==> src/rtl/frame_sequencer.sv <==
// frame_sequencer: selects the animation frame, advancing only at the start of vertical sync
// Ports:
//   vgaclk       - 25 MHz pixel clock, the only clock
//   reset_n      - synchronous active-low reset
//   vsync        - active-low vertical sync from the timing controller
//   btn_step     - raw push button, steps one frame in manual mode
//   mode_auto    - raw switch, 1 = auto-advance every HOLD_FRAMES frames
//   frame_sel    - current frame index for the rectangle mux
//   frame_start  - one-cycle pulse in the cycle frame_sel updates
//   step_pending - manual step accepted, waiting for the next vsync
//   auto_active  - synchronized, registered mode_auto
module frame_sequencer #(
  parameter int NUM_FRAMES   = 4,
  parameter int HOLD_FRAMES  = 15,
  parameter int DEBOUNCE_CYC = 50000,
  localparam int FW = $clog2(NUM_FRAMES)
) (
  input  logic          vgaclk,
  input  logic          reset_n,
  input  logic          vsync,
  input  logic          btn_step,
  input  logic          mode_auto,
  output logic [FW-1:0] frame_sel,
  output logic          frame_start,
  output logic          step_pending,
  output logic          auto_active
);
  typedef enum logic [1:0] {MANUAL_IDLE, MANUAL_PEND, AUTO} state_t;
  state_t state;
  logic btn_s1, btn_s2, mode_s1, mode_s2, btn_db, step, vs_q;
  logic [15:0] db_cnt;
  logic [7:0] hold_cnt;
  logic vs_start;
  logic [FW-1:0] next_sel;
  assign vs_start = vs_q & ~vsync;
  assign next_sel = (frame_sel == FW'(NUM_FRAMES - 1)) ? '0 : frame_sel + FW'(1);
  always_ff @(posedge vgaclk) begin
    if (!reset_n) begin
      {btn_s1, btn_s2, mode_s1, mode_s2} <= '0;
      btn_db       <= 1'b0;
      step         <= 1'b0;
      db_cnt       <= '0;
      vs_q         <= 1'b1;
      auto_active  <= 1'b0;
      hold_cnt     <= '0;
      frame_sel    <= '0;
      frame_start  <= 1'b0;
      step_pending <= 1'b0;
      state        <= MANUAL_IDLE;
    end else begin
      {btn_s1, btn_s2} <= {btn_step, btn_s1};
      {mode_s1, mode_s2} <= {mode_auto, mode_s1};
      vs_q <= vsync;
      auto_active <= mode_s2;
      // db_cnt counts consecutive cycles the synchronized level differs from the accepted one
      db_cnt <= (btn_s2 == btn_db || db_cnt == 16'(DEBOUNCE_CYC - 1)) ? '0 : db_cnt + 16'd1;
      btn_db <= (btn_s2 != btn_db && db_cnt == 16'(DEBOUNCE_CYC - 1)) ? btn_s2 : btn_db;
      // step pulses in the same cycle btn_db rises
      step <= btn_s2 & ~btn_db & (db_cnt == 16'(DEBOUNCE_CYC - 1));
      frame_start <= 1'b0;
      // a mode change wins over any advance in the same cycle
      if (mode_s2 != auto_active) begin
        state        <= mode_s2 ? AUTO : MANUAL_IDLE;
        hold_cnt     <= '0;
        step_pending <= 1'b0;
      end else begin
        case (state)
          MANUAL_IDLE: begin
            if (step && vs_start) begin
              frame_sel   <= next_sel;
              frame_start <= 1'b1;
            end else if (step) begin
              state        <= MANUAL_PEND;
              step_pending <= 1'b1;
            end
          end
          MANUAL_PEND: begin
            if (vs_start) begin
              frame_sel    <= next_sel;
              frame_start  <= 1'b1;
              step_pending <= 1'b0;
              state        <= MANUAL_IDLE;
            end
          end
          default: begin
            if (vs_start) begin
              hold_cnt <= (hold_cnt == 8'(HOLD_FRAMES - 1)) ? '0 : hold_cnt + 8'd1;
              if (hold_cnt == 8'(HOLD_FRAMES - 1)) begin
                frame_sel   <= next_sel;
                frame_start <= 1'b1;
              end
            end
          end
        endcase
      end
    end
  end
  // frame_sel may only move on a vs_start cycle (reset excepted)
  tear_check: assert property (@(posedge vgaclk) (reset_n && !vs_start) |=> (!reset_n || $stable(frame_sel)));
endmodule

==> config.mk <==
export PLATFORM = asap7
export DESIGN_NAME = frame_sequencer
export DESIGN_NICKNAME = d
export VERILOG_FILES = /design/src/rtl/frame_sequencer.sv
export SDC_FILE = /design/constraint.sdc
export NUM_CORES = 1
export LEC_CHECK = 0
export ABC_AREA = 1
export BUFFER_PORTS_ARGS = -buffer_cell BUFx2_ASAP7_75t_R
export CAP_MARGIN = 10
export CORE_ASPECT_RATIO = 0.8
export CORE_MARGIN = 1.5
export CORE_UTILIZATION = 61
export CORNER = TC
export CTS_BUF_LIST = BUFx8_ASAP7_75t_R BUFx16f_ASAP7_75t_R
export DETAILED_ROUTE_END_ITERATION = 10
export GPL_ROUTABILITY_DRIVEN = 0
export PLACE_DENSITY = 0.78
export SYNTH_ARGS = -nofsm -noshare
export SYNTH_HDL_FRONTEND = slang
export SYNTH_SLANG_ARGS = --single-unit
==> constraint.sdc <==
# times in ps, capacitances in fF
create_clock -name vgaclk -period 315 [get_ports vgaclk]
set_input_delay 47.25 -clock vgaclk [delete_from_list [all_inputs] [get_ports vgaclk]]
set_output_delay 47.25 -clock vgaclk [all_outputs]
set_load 2 [all_outputs]
==> asap7_excerpts/config.mk <==
# Some lines of asap7/config.mk
# A value set with ?= is a default, which the design's own settings replace.
export DONT_USE_CELLS          = *x1p*_ASAP7* *xp*_ASAP7*
export DONT_USE_CELLS          += SDF* ICG*
export PLACE_DENSITY ?= 0.60
export MIN_ROUTING_LAYER       ?= M2
export MIN_CLK_ROUTING_LAYER   ?= M4
export MAX_ROUTING_LAYER       ?= M7
==> asap7_excerpts/tech.lef <==
# Some lines of asap7/lef/asap7_tech_1x_201209.lef
LAYER M2
  TYPE ROUTING ;
  DIRECTION HORIZONTAL ;
  WIDTH 0.018 ;
  PITCH 0.045 0.036 ;
END M2
LAYER M3
  TYPE ROUTING ;
  DIRECTION VERTICAL ;
  PITCH 0.036 ;
  WIDTH 0.018 ;
END M3
LAYER M4
  TYPE ROUTING ;
  DIRECTION HORIZONTAL ;
  PITCH 0.048 ;
  WIDTH 0.024 ;
END M4
LAYER M5
  TYPE ROUTING ;
  DIRECTION VERTICAL ;
  PITCH 0.048 ;
  WIDTH 0.024 ;
END M5
LAYER M6
  TYPE ROUTING ;
  DIRECTION HORIZONTAL ;
  PITCH 0.064 ;
  WIDTH 0.032 ;
END M6
LAYER M7
  TYPE ROUTING ;
  DIRECTION VERTICAL ;
  PITCH 0.064 ;
  WIDTH 0.032 ;
  TYPE ROUTING ;
  DIRECTION VERTICAL ;
END M7
# Some lines of asap7/lef/asap7sc7p5t_28_R_1x_220121a.lef
SITE asap7sc7p5t
  CLASS CORE ;
  SIZE 0.054 BY 0.270 ;
END asap7sc7p5t
==> asap7_excerpts/setRC.tcl <==
# Some lines of asap7/setRC.tcl
# Resistance in kohm and capacitance in fF, per um of wire. Final timing uses extracted values instead.
set_layer_rc -layer M2 -resistance 4.62311E-02 -capacitance 1.84542E-01
set_layer_rc -layer M3 -resistance 3.63251E-02 -capacitance 1.53955E-01
set_layer_rc -layer M4 -resistance 2.03083E-02 -capacitance 1.89434E-01
set_layer_rc -layer M5 -resistance 1.93005E-02 -capacitance 1.71593E-01
set_layer_rc -layer M6 -resistance 1.18619E-02 -capacitance 1.76146E-01
set_layer_rc -layer M7 -resistance 1.25311E-02 -capacitance 1.47030E-01
set_wire_rc -signal -resistance 3.23151E-02 -capacitance 1.73323E-01
set_wire_rc -clock -resistance 5.13971E-02 -capacitance 1.44549E-01
==> asap7_excerpts/cells.lib <==
/* Parts of the Liberty data used for synthesis and timing (excerpt, values as in the source). It
   holds, for a selection of cell families, the type with the most total area after synthesis of the
   first run. Some cells of the worst setup path after synthesis of the first run are included. Some
   of that path's arcs have their delay table, in full. Further tables are examples, with their
   first few index points only. Units and nominal conditions, the same in each file, are given once.
   Other cells, attributes and tables are omitted. */
/* asap7/lib/NLDM/asap7sc7p5t_INVBUF_RVT_TT_nldm_220122.lib.gz */
library (asap7sc7p5t_INVBUF_RVT_TT_nldm_211120) {
  delay_model : table_lookup;
  capacitive_load_unit (1,ff);
  leakage_power_unit : "1pW";
  time_unit : "1ps";
  voltage_unit : "1V";
  nom_temperature : 25;
  nom_voltage : 0.7;
  operating_conditions (PVT_0P7V_25C) {
    process : 1;
    temperature : 25;
    voltage : 0.7;
  }
  lu_table_template (delay_template_7x7_x1) {
    variable_1 : input_net_transition;
    variable_2 : total_output_net_capacitance;
  }
  cell (BUFx12f_ASAP7_75t_R) {
    area : 0.26244;
    pin (Y) {
      direction : output;
      function : "A";
      timing () {
        related_pin : "A";
        timing_sense : positive_unate;
        timing_type : combinational;
        cell_fall (delay_template_7x7_x1) {
          index_1 ("5, 10, 20, 40, 80, 160, 320");
          index_2 ("5.76, 11.52, 23.04, 46.08, 92.16, 184.32, 368.64");
          values ( \
            "16.2531, 18.6136, 22.5512, 29.5339, 42.7988, 68.9533, 121.104", \
            "18.1214, 20.4883, 24.4453, 31.4325, 44.7167, 70.8636, 122.995", \
            "21.6225, 23.9807, 27.9103, 34.9016, 48.1752, 74.3416, 126.496", \
            "27.5888, 30.0249, 34.0631, 41.1239, 54.4568, 80.5981, 132.747", \
            "35.7581, 38.3931, 42.6129, 49.87, 63.2443, 89.4197, 141.538", \
            "46.9161, 49.8208, 54.4359, 61.9201, 75.4442, 101.596, 153.748", \
            "62.2664, 65.6266, 70.7808, 78.7848, 92.6449, 118.666, 170.649" \
          );
        }
      }
    }
    pin (A) {
      direction : input;
      capacitance : 2.34288;
    }
  }
  cell (INVx1_ASAP7_75t_R) {
    area : 0.04374;
    leakage_power () {
      value : 51.1588;
    }
    pin (Y) {
      direction : output;
      function : "!A";
    }
    pin (A) {
      direction : input;
      capacitance : 0.619928;
    }
  }
}
/* asap7/lib/NLDM/asap7sc7p5t_OA_RVT_TT_nldm_211120.lib.gz */
library (asap7sc7p5t_OA_RVT_TT_nldm_211120) {
  lu_table_template (delay_template_7x7_x1) {
    variable_1 : input_net_transition;
    variable_2 : total_output_net_capacitance;
  }
  cell (OAI21x1_ASAP7_75t_R) {
    area : 0.11664;
    pin (Y) {
      direction : output;
      function : "(!A1 * !A2) + (!B)";
      timing () {
        related_pin : "A1";
        timing_sense : negative_unate;
        timing_type : combinational;
        cell_fall (delay_template_7x7_x1) {
          index_1 ("5, 10, 20, 40, 80, 160, 320");
          index_2 ("0.72, 1.44, 2.88, 5.76, 11.52, 23.04, 46.08");
          values ( \
            "7.64595, 9.78613, 13.9435, 22.1568, 38.5133, 71.1851, 136.515", \
            "8.78214, 10.9496, 15.1471, 23.3949, 39.765, 72.4456, 137.773", \
            "10.4612, 12.9974, 17.48, 25.8351, 42.2298, 74.9463, 140.161", \
            "12.9795, 16.0822, 21.3603, 30.4874, 47.0291, 79.747, 144.937", \
            "16.2554, 20.3794, 27.0943, 38.0057, 56.4349, 89.3578, 154.443", \
            "20.0422, 25.7636, 34.7543, 49.0812, 71.4362, 107.899, 173.718", \
            "24.0582, 31.8729, 44.2144, 63.6931, 92.9993, 138.167, 212.049" \
          );
        }
      }
    }
    pin (A1) {
      direction : input;
      capacitance : 1.1124;
    }
    pin (A2) {
      direction : input;
      capacitance : 0.952497;
    }
    pin (B) {
      direction : input;
      capacitance : 1.25069;
    }
  }
}
/* asap7/lib/NLDM/asap7sc7p5t_SEQ_RVT_TT_nldm_220123.lib */
library (asap7sc7p5t_SEQ_RVT_TT_nldm_220123) {
  power_lut_template (passive_power_template_7x1) {
    variable_1 : input_transition_time;
  }
  cell (DFFHQNx1_ASAP7_75t_R) {
    area : 0.2916;
    leakage_power () {
      value : 229.737;
    }
    pin (QN) {
      direction : output;
      function : "IQN";
    }
    pin (CLK) {
      direction : input;
      capacitance : 0.474736;
      internal_power () {
        when : "(!D * !QN)";
        fall_power (passive_power_template_7x1) {
          index_1 ("5, 10, 20");
          values ( \
            "0.573837, 0.570405, 0.564506" \
          );
        }
      }
    }
    pin (D) {
      direction : input;
      capacitance : 0.558822;
    }
    ff (IQN,IQNN) {
      clocked_on : "CLK";
      next_state : "!D";
    }
  }
}
/* asap7/lib/NLDM/asap7sc7p5t_SIMPLE_RVT_TT_nldm_211120.lib.gz */
library (asap7sc7p5t_SIMPLE_RVT_TT_nldm_211120) {
  lu_table_template (delay_template_7x7_x1) {
    variable_1 : input_net_transition;
    variable_2 : total_output_net_capacitance;
  }
  power_lut_template (power_template_7x7_x1) {
    variable_1 : input_transition_time;
    variable_2 : total_output_net_capacitance;
  }
  cell (NAND3x1_ASAP7_75t_R) {
    area : 0.16038;
    leakage_power () {
      value : 116.986;
    }
    pin (Y) {
      direction : output;
      function : "(!A) + (!B) + (!C)";
    }
    pin (A) {
      direction : input;
      capacitance : 1.29358;
    }
    pin (B) {
      direction : input;
      capacitance : 1.26033;
    }
    pin (C) {
      direction : input;
      capacitance : 1.208;
    }
  }
  cell (NOR2x1_ASAP7_75t_R) {
    area : 0.08748;
    leakage_power () {
      value : 82.0628;
    }
    pin (Y) {
      direction : output;
      function : "(!A * !B)";
      internal_power () {
        related_pin : "B";
        rise_power (power_template_7x7_x1) {
          index_1 ("5, 10");
          index_2 ("0.72, 1.44");
          values ( \
            "0.228081, 0.232551", \
            "0.22085, 0.227728" \
          );
        }
      }
    }
    pin (A) {
      direction : input;
      capacitance : 1.00136;
    }
    pin (B) {
      direction : input;
      capacitance : 1.01718;
    }
  }
  cell (NOR2x2_ASAP7_75t_R) {
    area : 0.1458;
    pin (Y) {
      direction : output;
      function : "(!A * !B)";
      timing () {
        related_pin : "A";
        timing_sense : negative_unate;
        timing_type : combinational;
        cell_fall (delay_template_7x7_x1) {
          index_1 ("5, 10, 20, 40, 80, 160, 320");
          index_2 ("1.44, 2.88, 5.76, 11.52, 23.04, 46.08, 92.16");
          values ( \
            "8.76278, 11.2455, 16.0231, 25.4734, 44.2764, 81.7924, 156.787", \
            "10.4477, 12.9059, 17.7242, 27.2258, 45.9804, 83.4659, 158.431", \
            "13.5865, 16.426, 21.2654, 30.7164, 49.3939, 86.9304, 161.945", \
            "18.053, 21.9103, 27.9938, 37.7915, 56.8479, 94.0475, 168.771", \
            "24.284, 29.2631, 37.7358, 50.7992, 71.1425, 108.77, 183.167", \
            "32.8852, 39.7277, 51.1371, 69.0059, 96.1744, 137.75, 212.391", \
            "44.9719, 53.9471, 69.1675, 93.7369, 130.099, 186.405, 269.296" \
          );
        }
      }
    }
    pin (A) {
      direction : input;
      capacitance : 1.93079;
    }
    pin (B) {
      direction : input;
      capacitance : 2.05083;
    }
  }
  cell (XOR2x2_ASAP7_75t_R) {
    area : 0.16038;
    leakage_power () {
      value : 239.295;
    }
    pin (Y) {
      direction : output;
      function : "(A * !B) + (!A * B)";
    }
    pin (A) {
      direction : input;
      capacitance : 0.920837;
    }
    pin (B) {
      direction : input;
      capacitance : 0.972031;
    }
  }
}
# Use of the excerpt's cells after synthesis of the first run
# synth_cell_usage
cell_type	n	total_area_um2
DFFHQNx1	38	11.081
NOR2x1	25	2.187
NAND3x1	11	1.764
INVx1	34	1.487
XOR2x2	9	1.443
OAI21x1	9	1.050
NOR2x2	5	0.729
BUFx12f	1	0.262
other types (20)	87	9.317
all cells	219	29.320

# Cell delays on the worst setup path before layout of the first run
# OpenSTA, ideal clock, no wires.
# synth_path_start
path_kind	register to register
launch_clk_at_ps	0.0
# synth_path_arcs
cell_type	pins	edges	in_slew_ps	output_load_fF	arc_delay_ps
DFFHQNx1	CLK to QN	rise to rise	0.0	2.74	57.2
NOR2x2	A to Y	rise to fall	36.0	4.33	23.7
NAND2x2	B to Y	fall to rise	25.6	3.77	20.5
NOR2x2	B to Y	rise to fall	25.5	4.25	18.9
AND2x4	B to Y	fall to fall	25.7	3.26	25.8
INVx3	A to Y	fall to rise	11.1	3.84	11.1
OAI21x1	A1 to Y	rise to fall	14.1	7.66	29.8
BUFx12f	A to Y	fall to fall	52.6	17.28	34.7
AOI21x1	B to Y	fall to rise	17.2	0.56	13.3
# synth_path_end
arrival_time_ps	235.0
required_ps	294.2
setup_slack_ps	59.2

==> metrics, run 1 <==
Initial Util=63.9%; final hold vios=0; M3 wire len=between 200 and 250 µm; Tcrit/Tclk final=84.9%; diode count=0; # nets final=238; Pre-Repair DR Iteration Count=3; Vias per Instance=6.23; Max-Slew Margin vs Limit=between 70% and 80%; Max clock buf depth=2; vias in the first global route=1733; FMAX=3740 MHz; crit start category=register; Crit Path Class=reg2reg; worst-path fanout max=15; Post-Syn Instances=219; Worst Setup SP=db_cnt[0]; full die area=a little under 100 µm²; async set-reset flop share out of synthesis=0%; TritonCTS Buffers=5; maximum VDD drop=2.98 mV; Hold-fix buffers, CTS=0; Most used DFF post-synth=DFFHQNx1; Antenna Nets Post-Route=0; post-synth cell types=28; drt drc=0; Arr. time, crit path=299 ps; multi-input logic area=approximately 16 µm²; synth warn=1; Slew Limit Fails=0; share of cells above drive strength 1=22.0%; worst skew pair latency=47 ps; final setup fails=0; FF+latch area=11.1 µm²; largest net degree at the start of global routing=16; pwr/cell area=8410 nW/µm²; via count=1719; RSZ-0062 raised after global routing=no; routed len/inst=roughly 1.5 µm; cell at the slowest stage of the critical path=DFFHQNx1; status=completed; data required time of the critical path=347 ps; clock sink count=38; Iteration-0 DRC Markers=between 70 and 80; Slew @ Worst Pin=between 80 and 90 ps; commonest non-fill, non-tap cell in the layout=DFFHQNx1; crit path to=db_cnt[12]; Mean Syn Cell Area=between 0.1 and 0.15 µm²; drt total wl=about 400 µm; Setup crit end kind=register; Root Buffer Master=BUFx8; Fill cells=approximately 230; Syn Nets=224; All-Layer GR Usage=5.47%; commonest non-fill, non-tap cells in the layout=DFFHQNx1 (38), INVx1 (34), NOR2x1 (25); Setup WS pre-CTS=49.8 ps; first-pass GRT wire length=702 µm; HP Class=in2reg; sequential element share of the synthesized area=a little under two fifths; Reg clk slew, reported paths=15 ps; io pins=10; Crit path largest cell delay=63 ps; postcts setup bufs=0; Syn Std Cell Area=29.3 µm²; Pleak=~26 nW; core area=approximately 46 µm²; Rows=22; PnR worst setup slack=47.6 ps; M4 wire len=18 µm; Register-to-Register Path Depth=8; number of port buffers=9; Setup Skew=roughly 1.9 ps; grt total ovfl=0; Area growth syn-to-layout=9.10%; R2R Setup Slk=48 ps; final critical path time including I/O delays and setup=267 ps; Setup Total Neg Slack=0 ps; Yosys reg bits=38; reg2reg start=db_cnt[0]; cell mode on critical path=NOR2x2; PnR Total Power=about 0.27 mW; Die H=9.20 µm; Max Cap Viol=0; reg2reg end=db_cnt[12]; CTS tree=done; post-DP HPWL=313 µm; cells along the critical path=NOR2x2, NAND2x2, NOR2x2, AND2x4, INVx3, OAI21x1, BUFx3, AOI21x1; post-cts gate resize count=0; Max H-tree Level=2; die width=10.8 µm; M2 Routed Length=around 170 µm
[routing by layer]
| metal | share of wire (%) | track usage, % |
|---|---|---|
| M7 | 0 | 0 |
| M6 | 0 | 0 |
| M2 | 42 | 11.5 |
| M4 | 4.5 | 1.91 |
| M3 | 51 | 11.1 |
| M5 | 2.7 | 2.04 |
[Yosys cell counts (3+ instances only)]
library cell   n  share of area, %
NOR2x1        25               7.5
INVx1         34               5.1
NAND2x1       14               4.2
NOR2x2         5               2.5
NOR3x1         7               3.8
OAI21x1        9               3.6
AND4x1         6               2.1
OA21x2         6               2.1
XOR2x2         9               4.9
AND2x2         4               1.2
AND3x1         9               2.7
AOI21x1       11               4.4
AO21x1         8               2.4
DFFHQNx1      38                38
OR3x1          5               1.5
NAND3x1       11               6.0
OR4x1          3               1.0
[state kept, by name (all words and copies together), names as in the netlist, 2 cells and up]
register / count
hold_cnt: 8
frame_sel: 2
db_cnt: 16
state: 2
[critical path, delay by kind of cell (launching register included)]
kind            cells  cell delay (ps)
compound gates      2               33
buf+inv             2               56
flops               1               63
simple gates        4               93
[cell families (layout without fill, tap and decap cells)]
| logic type | Yosys count | in the layout | share of synthesized area [%] |
|---|---|---|---|
| DFF | 38 | 38 | 37.8 |
| buffers and inverters | 40 | 53 | 7.11 |
| and+or+nand+nor | 94 | 94 | 35.8 |
| AOI/OAI and AO/OA | 36 | 36 | 13.3 |
| xor gates and xnor gates | 11 | 11 | 6.02 |
[final cells by class]
cell class / count / share of cell area (%)
Clock buffer: 6 / 3.28
Timing Repair Buffer: 10 / 2.32
Multi-Input combinational cell: 141 / 50.5
Sequential cell: 38 / 34.6
Inverter: 37 / 5.24
Tap cell: 44 / 4.01
[worst min path at each step]
stage              start       to  slack (ps)  depth (start not counted)
6_report       mode_auto  mode_s1          19                          2
5_1_grt        mode_auto  mode_s1          18                          2
4_1_cts         btn_step   btn_s1          19                          2
3_5_place_dp     mode_s1  mode_s2          50                          1
3_3_place_gp     mode_s1  mode_s2          49                          1
2_1_floorplan    reset_n   btn_db          49                          2
[power breakdown]
group	switching [mW]	leakage (nW)	internal, mW
clock network	0.0452	1.43	0.0646
registers	0.00177	8.35	0.145
logic	0.00783	16.6	0.00450
total	0.0548	26.4	0.214
[stage by stage]
step	hold slack (ps)	cells	utilization, %	cell area, µm²
floorplan	48.8	219	-	29.3
global placement	49.1	270	67.5	30.9
detailed placement	49.8	270	67.5	30.9
CTS	18.8	276	69.7	32.0
global route	17.5	276	69.7	32.0
finish	18.9	276	69.7	32.0
Power figures use the tool's default switching activity.
==> inputs of run 2 (changes only) <==
- clock period: 315 -> 280 ps (I/O delays scaled with it)
==> metrics, run 2 (synthesized netlist as in run 1, its figures left out) <==
status=completed; global-route track usage on M2=12.7% (+1.2 points); Max-Slew Margin vs Limit=80.7% (+6.2 points); Int Pwr=0.266 mW (+24%); share of cells above drive strength 1=23.6% (+1.6 points); Slew @ Worst Pin=61.8 ps (-19.9 ps); drt drc=0 (unchanged); Net Sw Frac=20.6% (+0.19 points); Area growth syn-to-layout=11.3%; drt total wl=415 µm (+3.5%); full die area=98.9 µm² (unchanged); CTS tree=done; die width=10.8 µm (unchanged); busiest grt layer=M2; P_sw=0.0688 mW (+26%); Root Buffer Master=BUFx8; Hold Path Stages=2 (unchanged); Arr. time, crit path=290 ps (-10 ps); Pleak=27.5 nW (+4.3%); final setup fails=0 (unchanged); post-cts gate resize count=0 (unchanged); final hold vios=0 (unchanged); Antenna Nets Post-Route=0 (unchanged); Iteration-0 DRC Markers=55 (-30%); diode count=0 (unchanged); routed len/inst=1.48 µm (+1.6%); Regs by FF count=db_cnt (16), hold_cnt (8); io pins=10 (unchanged); Hold-fix buffers, CTS=0 (unchanged); Reg clk slew, reported paths=16 ps (+2 ps); vias in the first global route=1766 (+1.9%); PnR Total Power=0.335 mW (+24%); All-Layer GR Usage=5.69% (+0.22 points); maximum VDD drop=4.71 mV (+58%); clock sink count=38 (unchanged); number of port buffers=9 (unchanged); commonest non-fill, non-tap cells in the layout=DFFHQNx1 (38), INVx1 (34), NOR2x1 (25); via count=1748 (+1.7%); Register-to-Register Path Depth=8 (unchanged); Fill cells=211 (-7.9%); Setup Skew=2.24 ps (+0.308 ps); Crit Path Class=reg2reg; Comb power frac=4.4% (-0.2 points); multi-input logic area=16.2 µm² (unchanged); core area=45.9 µm² (unchanged); M4 Resource Use GR=1.75% (-0.17 points); Die H=9.20 µm (unchanged); TritonCTS Buffers=5 (unchanged); Slew Limit Fails=0 (unchanged); HP Class=in2reg; pwr/cell area=10300 nW/µm² (+22%); Reg with most FFs=db_cnt; first-pass GRT wire length=750 µm (+6.8%); Rows=22 (unchanged); worst skew pair latency=48 ps (about the same); Max Cap Viol=0 (unchanged); FMAX=3910 MHz (+4.7%); Setup Total Neg Slack=0 ps (unchanged); Pre-Repair DR Iteration Count=4 (+1); postcts setup bufs=0 (unchanged); grt M3 use=11.4% (+0.31 points); RSZ-0062 raised after global routing=no; FF+latch area=11.1 µm² (unchanged); crit start category=register; Initial Util=63.9% (unchanged); Setup crit end kind=register; clock power share=46.5% (+5.7 points); # nets final=241 (+1.3%); post-DP HPWL=325 µm (+4.0%); data required time of the critical path=314 ps (-33 ps); Max H-tree Level=2 (unchanged); Max clock buf depth=2 (unchanged); Tcrit/Tclk final=91.3% (+6.4 points); worst-path fanout max=9 (-6); Vias per Instance=6.22 (-0.12%); max FFs per register=16 (unchanged); grt total ovfl=0 (unchanged); Reg power frac=49.1% (-5.5 points); final critical path time including I/O delays and setup=256 ps (-11.9 ps); largest net degree at the start of global routing=13 (-3); commonest non-fill, non-tap cell in the layout=DFFHQNx1
-- run 2: critical path, stage by stage (launching register included) --
cell	delay, ps
DFFHQNx1	63
NOR2x2	25
NAND2x2	21
NOR2x2	20
AND2x4	27
INVx3	12
OAI21x1	12
BUFx3	38
AOI21x1	20
-- run 2: power groups by stage --
stage	clock, mW	combinational, mW	sequential [mW]
CTS	0.157	0.0148	0.165
finish	0.156	0.0147	0.164
global placement	0	0.0144	0.170
detailed placement	0	0.0147	0.170
floorplan	0	0.0125	0.169
global route	0.162	0.0155	0.164
-- run 2: per-layer routing --
layer,vias up,wire length [µm]
M1,738,-
M2,928,171
M3,70,211
M4,12,22
M5,0,10
M6,0,0
M7,-,0
-- run 2: area by class of cell --
cell class / count / share of cell area (%)
sequential: 38 / 34.0
timing repair buffer: 13 / 3.08
tap: 44 / 3.93
inverter: 37 / 5.14
clock inverter: 1 / 0.179
clock buffer: 7 / 4.20
multi-input combinational: 141 / 49.5
-- run 2: metrics by stage --
stage                     hold slack, ps  worst slack, ps  cells  utilization, %  area (µm²)
after detailed placement            49.6             22.4    273            68.0        31.2
final                               12.1             24.4    281            71.1        32.6
after global placement              49.2             27.1    273            68.0        31.2
after global routing                11.5             13.5    281            71.1        32.6
after floorplan                     43.5             24.2    219               -        29.3
after CTS                           12.2             23.9    281            71.1        32.6
-- run 2: path summary, 6_finish.rpt --
| check | end | start | slack [ps] |
|---|---|---|---|
| worst min-delay path | mode_s1 | mode_auto | 12 |
| worst max register to register | db_cnt[13] | db_cnt[0] | 24 |
| worst max-delay path | db_cnt[13] | db_cnt[0] | 24 |
| worst min register to register | mode_s2 | mode_s1 | 50 |
==> inputs of run 3 (changes only) <==
- CORE_UTILIZATION: 61 -> 30
- PLACE_DENSITY: 0.78 -> 0.44
==> metrics, run 3 (synthesized netlist as in run 1, its figures left out) <==
pwr/cell area=9110 nW/µm² (-11%); final setup fails=0 (unchanged); Rows=32 (+45%); die width=14.1 µm (+31%); Hold Path Stages=2 (unchanged); Setup Skew=2.10 ps (-0.142 ps); Comb power frac=5.1% (+0.7 points); Pre-Repair DR Iteration Count=2 (-2); M3 wire len=170 µm (-19%); postcts setup bufs=0 (unchanged); Max-Slew Margin vs Limit=81.8% (+1.1 points); commonest non-fill, non-tap cell in the layout=DFFHQNx1; number of port buffers=9 (unchanged); clock sink count=38 (unchanged); Area growth syn-to-layout=12.5%; Tcrit/Tclk final=89.7% (-1.6 points); Reg clk slew, reported paths=15 ps (about the same); M4 wire len=18 µm (-18%); Antenna Nets Post-Route=0 (unchanged); Fill cells=439 (+110%); cells along the critical path=NOR2x2, NAND2x2, NOR2x2, AND2x4, INVx3, OAI21x1, BUFx6f, AOI21x1; TritonCTS Buffers=5 (unchanged); Arr. time, crit path=286 ps (-4 ps); Pleak=27.3 nW (-0.87%); clock power share=40.3% (-6.2 points); final design utilization=34.7% (-36 points); post-cts gate resize count=0 (unchanged); delay-heaviest family, CP=simple AND/OR/NAND/NOR gates; Register-to-Register Path Depth=8 (unchanged); P_sw=0.0682 mW (-0.99%); largest net degree at the start of global routing=16 (+3); vias in the first global route=1584 (-10%); data required time of the critical path=315 ps (about the same); Root Buffer Master=BUFx8; Int Pwr=0.233 mW (-13%); PnR Total Power=0.301 mW (-10%); Crit Path Class=reg2reg; grt total ovfl=0 (unchanged); hold endpoint=btn_s1; worst-path fanout max=15 (+6); Slew Limit Fails=0 (unchanged); HP Class=in2reg; Max Cap Viol=0 (unchanged); routed len/inst=1.47 µm (-0.68%); core area=95.2 µm² (+110%); drt drc=0 (unchanged); drt total wl=443 µm (+6.7%); Regs by FF count=db_cnt (16), hold_cnt (8); RSZ-0062 raised after global routing=no; Setup crit end kind=register; Slew @ Worst Pin=58.3 ps (-3.55 ps); Die H=11.8 µm (+29%); Crit path largest cell delay=64 ps (about the same); min-delay src=btn_step; commonest non-fill, non-tap cells in the layout=DFFHQNx1 (38), INVx1 (34), NOR2x1 (25); Iteration-0 DRC Markers=13 (-76%); FF+latch area=11.1 µm² (unchanged); Max H-tree Level=2 (unchanged); Vias per Instance=5.67 (-8.9%); worst skew pair latency=47 ps (about the same); multi-input logic area=16.2 µm² (unchanged); reg2reg start=db_cnt[0]; Reg power frac=54.6% (+5.5 points); Max clock buf depth=2 (unchanged); cell mode on critical path=NOR2x2; R2R Setup Slk=29 ps (+5 ps); final hold vios=0 (unchanged); post-DP HPWL=339 µm (+4.3%); # nets final=242 (+0.41%); Bufs and invs on worst path=2 (unchanged); CTS tree=done; final critical path time including I/O delays and setup=251 ps (-4.52 ps); max FFs per register=16 (unchanged); full die area=166 µm² (+68%); FMAX=3980 MHz (+1.8%); All-Layer GR Usage=3.55% (-2.1 points); status=completed; crit start category=register; Net Sw Frac=22.7% (+2.1 points); M2 Routed Length=247 µm (+44%); share of cells above drive strength 1=23.9% (+0.32 points); Initial Util=30.8% (-33 points); Setup Total Neg Slack=0 ps (unchanged); maximum VDD drop=5.16 mV (+9.7%); Reg with most FFs=db_cnt; via count=1711 (-2.1%); reg2reg end=db_cnt[13]; Hold-fix buffers, CTS=0 (unchanged); diode count=0 (unchanged); first-pass GRT wire length=758 µm (+1.1%); io pins=10 (unchanged); cell at the slowest stage of the critical path=DFFHQNx1
==> run 3: cell count changes in the layout (fill, tap and decap cells not counted) <==
cell / delta
BUFx16f: -1
BUFx6f: +1
BUFx8: -1
INVx2: +1
INVx3: +1
==> run 3: power groups by stage <==
stage / clock network (mW) / registers (mW) / logic [mW]
after CTS: 0.125 / 0.164 / 0.0156
after detailed placement: 0 / 0.170 / 0.0155
after floorplan: 0 / 0.169 / 0.0125
final: 0.121 / 0.164 / 0.0154
after global placement: 0 / 0.170 / 0.0156
after global routing: 0.130 / 0.164 / 0.0164
==> run 3: per-layer routing <==
layer	track usage [%]	part of all wire, %	vias to the layer above
M1	-	-	740
M6	0	0	0
M7	0	0	-
M2	10.2	56	928
M3	5.14	38	39
M4	1.38	4.1	4
M5	0.871	1.4	0
==> run 3: worst max-delay path by stage <==
| stage | start | end | slack (ps) | cells past startpoint |
|---|---|---|---|---|
| 2_1_floorplan | db_cnt[0] | db_cnt[12] | 24 | 8 |
| 3_3_place_gp | db_cnt[0] | db_cnt[13] | 29 | 8 |
| 3_5_place_dp | db_cnt[0] | db_cnt[13] | 26 | 8 |
| 4_1_cts | db_cnt[0] | db_cnt[13] | 30 | 8 |
| 5_1_grt | db_cnt[0] | db_cnt[13] | 21 | 8 |
| 6_report | db_cnt[0] | db_cnt[13] | 29 | 8 |
==> run 3: worst register-to-register path, stage by stage (launching register included) <==
cell and delay (ps):
DFFHQNx1 64, NOR2x2 26, NAND2x2 22, NOR2x2 20, AND2x4 27, INVx3 12, OAI21x1 12, BUFx6f 31
AOI21x1 25
==> run 3: final cells by class <==
type / instances / area share [%]
Clock buffer: 5 / 2.65
Inverter: 37 / 5.08
Sequential cell: 38 / 33.6
Multi-Input combinational cell: 141 / 49.0
Clock inverter: 3 / 0.574
Timing Repair Buffer: 14 / 3.49
Tap cell: 64 / 5.66
==> run 3: stage by stage <==
step           instances  worst slack, ps  area (µm²)  hold WS (ps)
4_1_cts              302             29.8        33.0          12.5
5_1_grt              302             21.2        33.0          12.6
3_5_place_dp         294             26.2        31.9          50.6
6_report             302             29.0        33.0          14.0
3_3_place_gp         294             28.8        31.9          52.3
2_1_floorplan        219             24.2        29.3          43.5
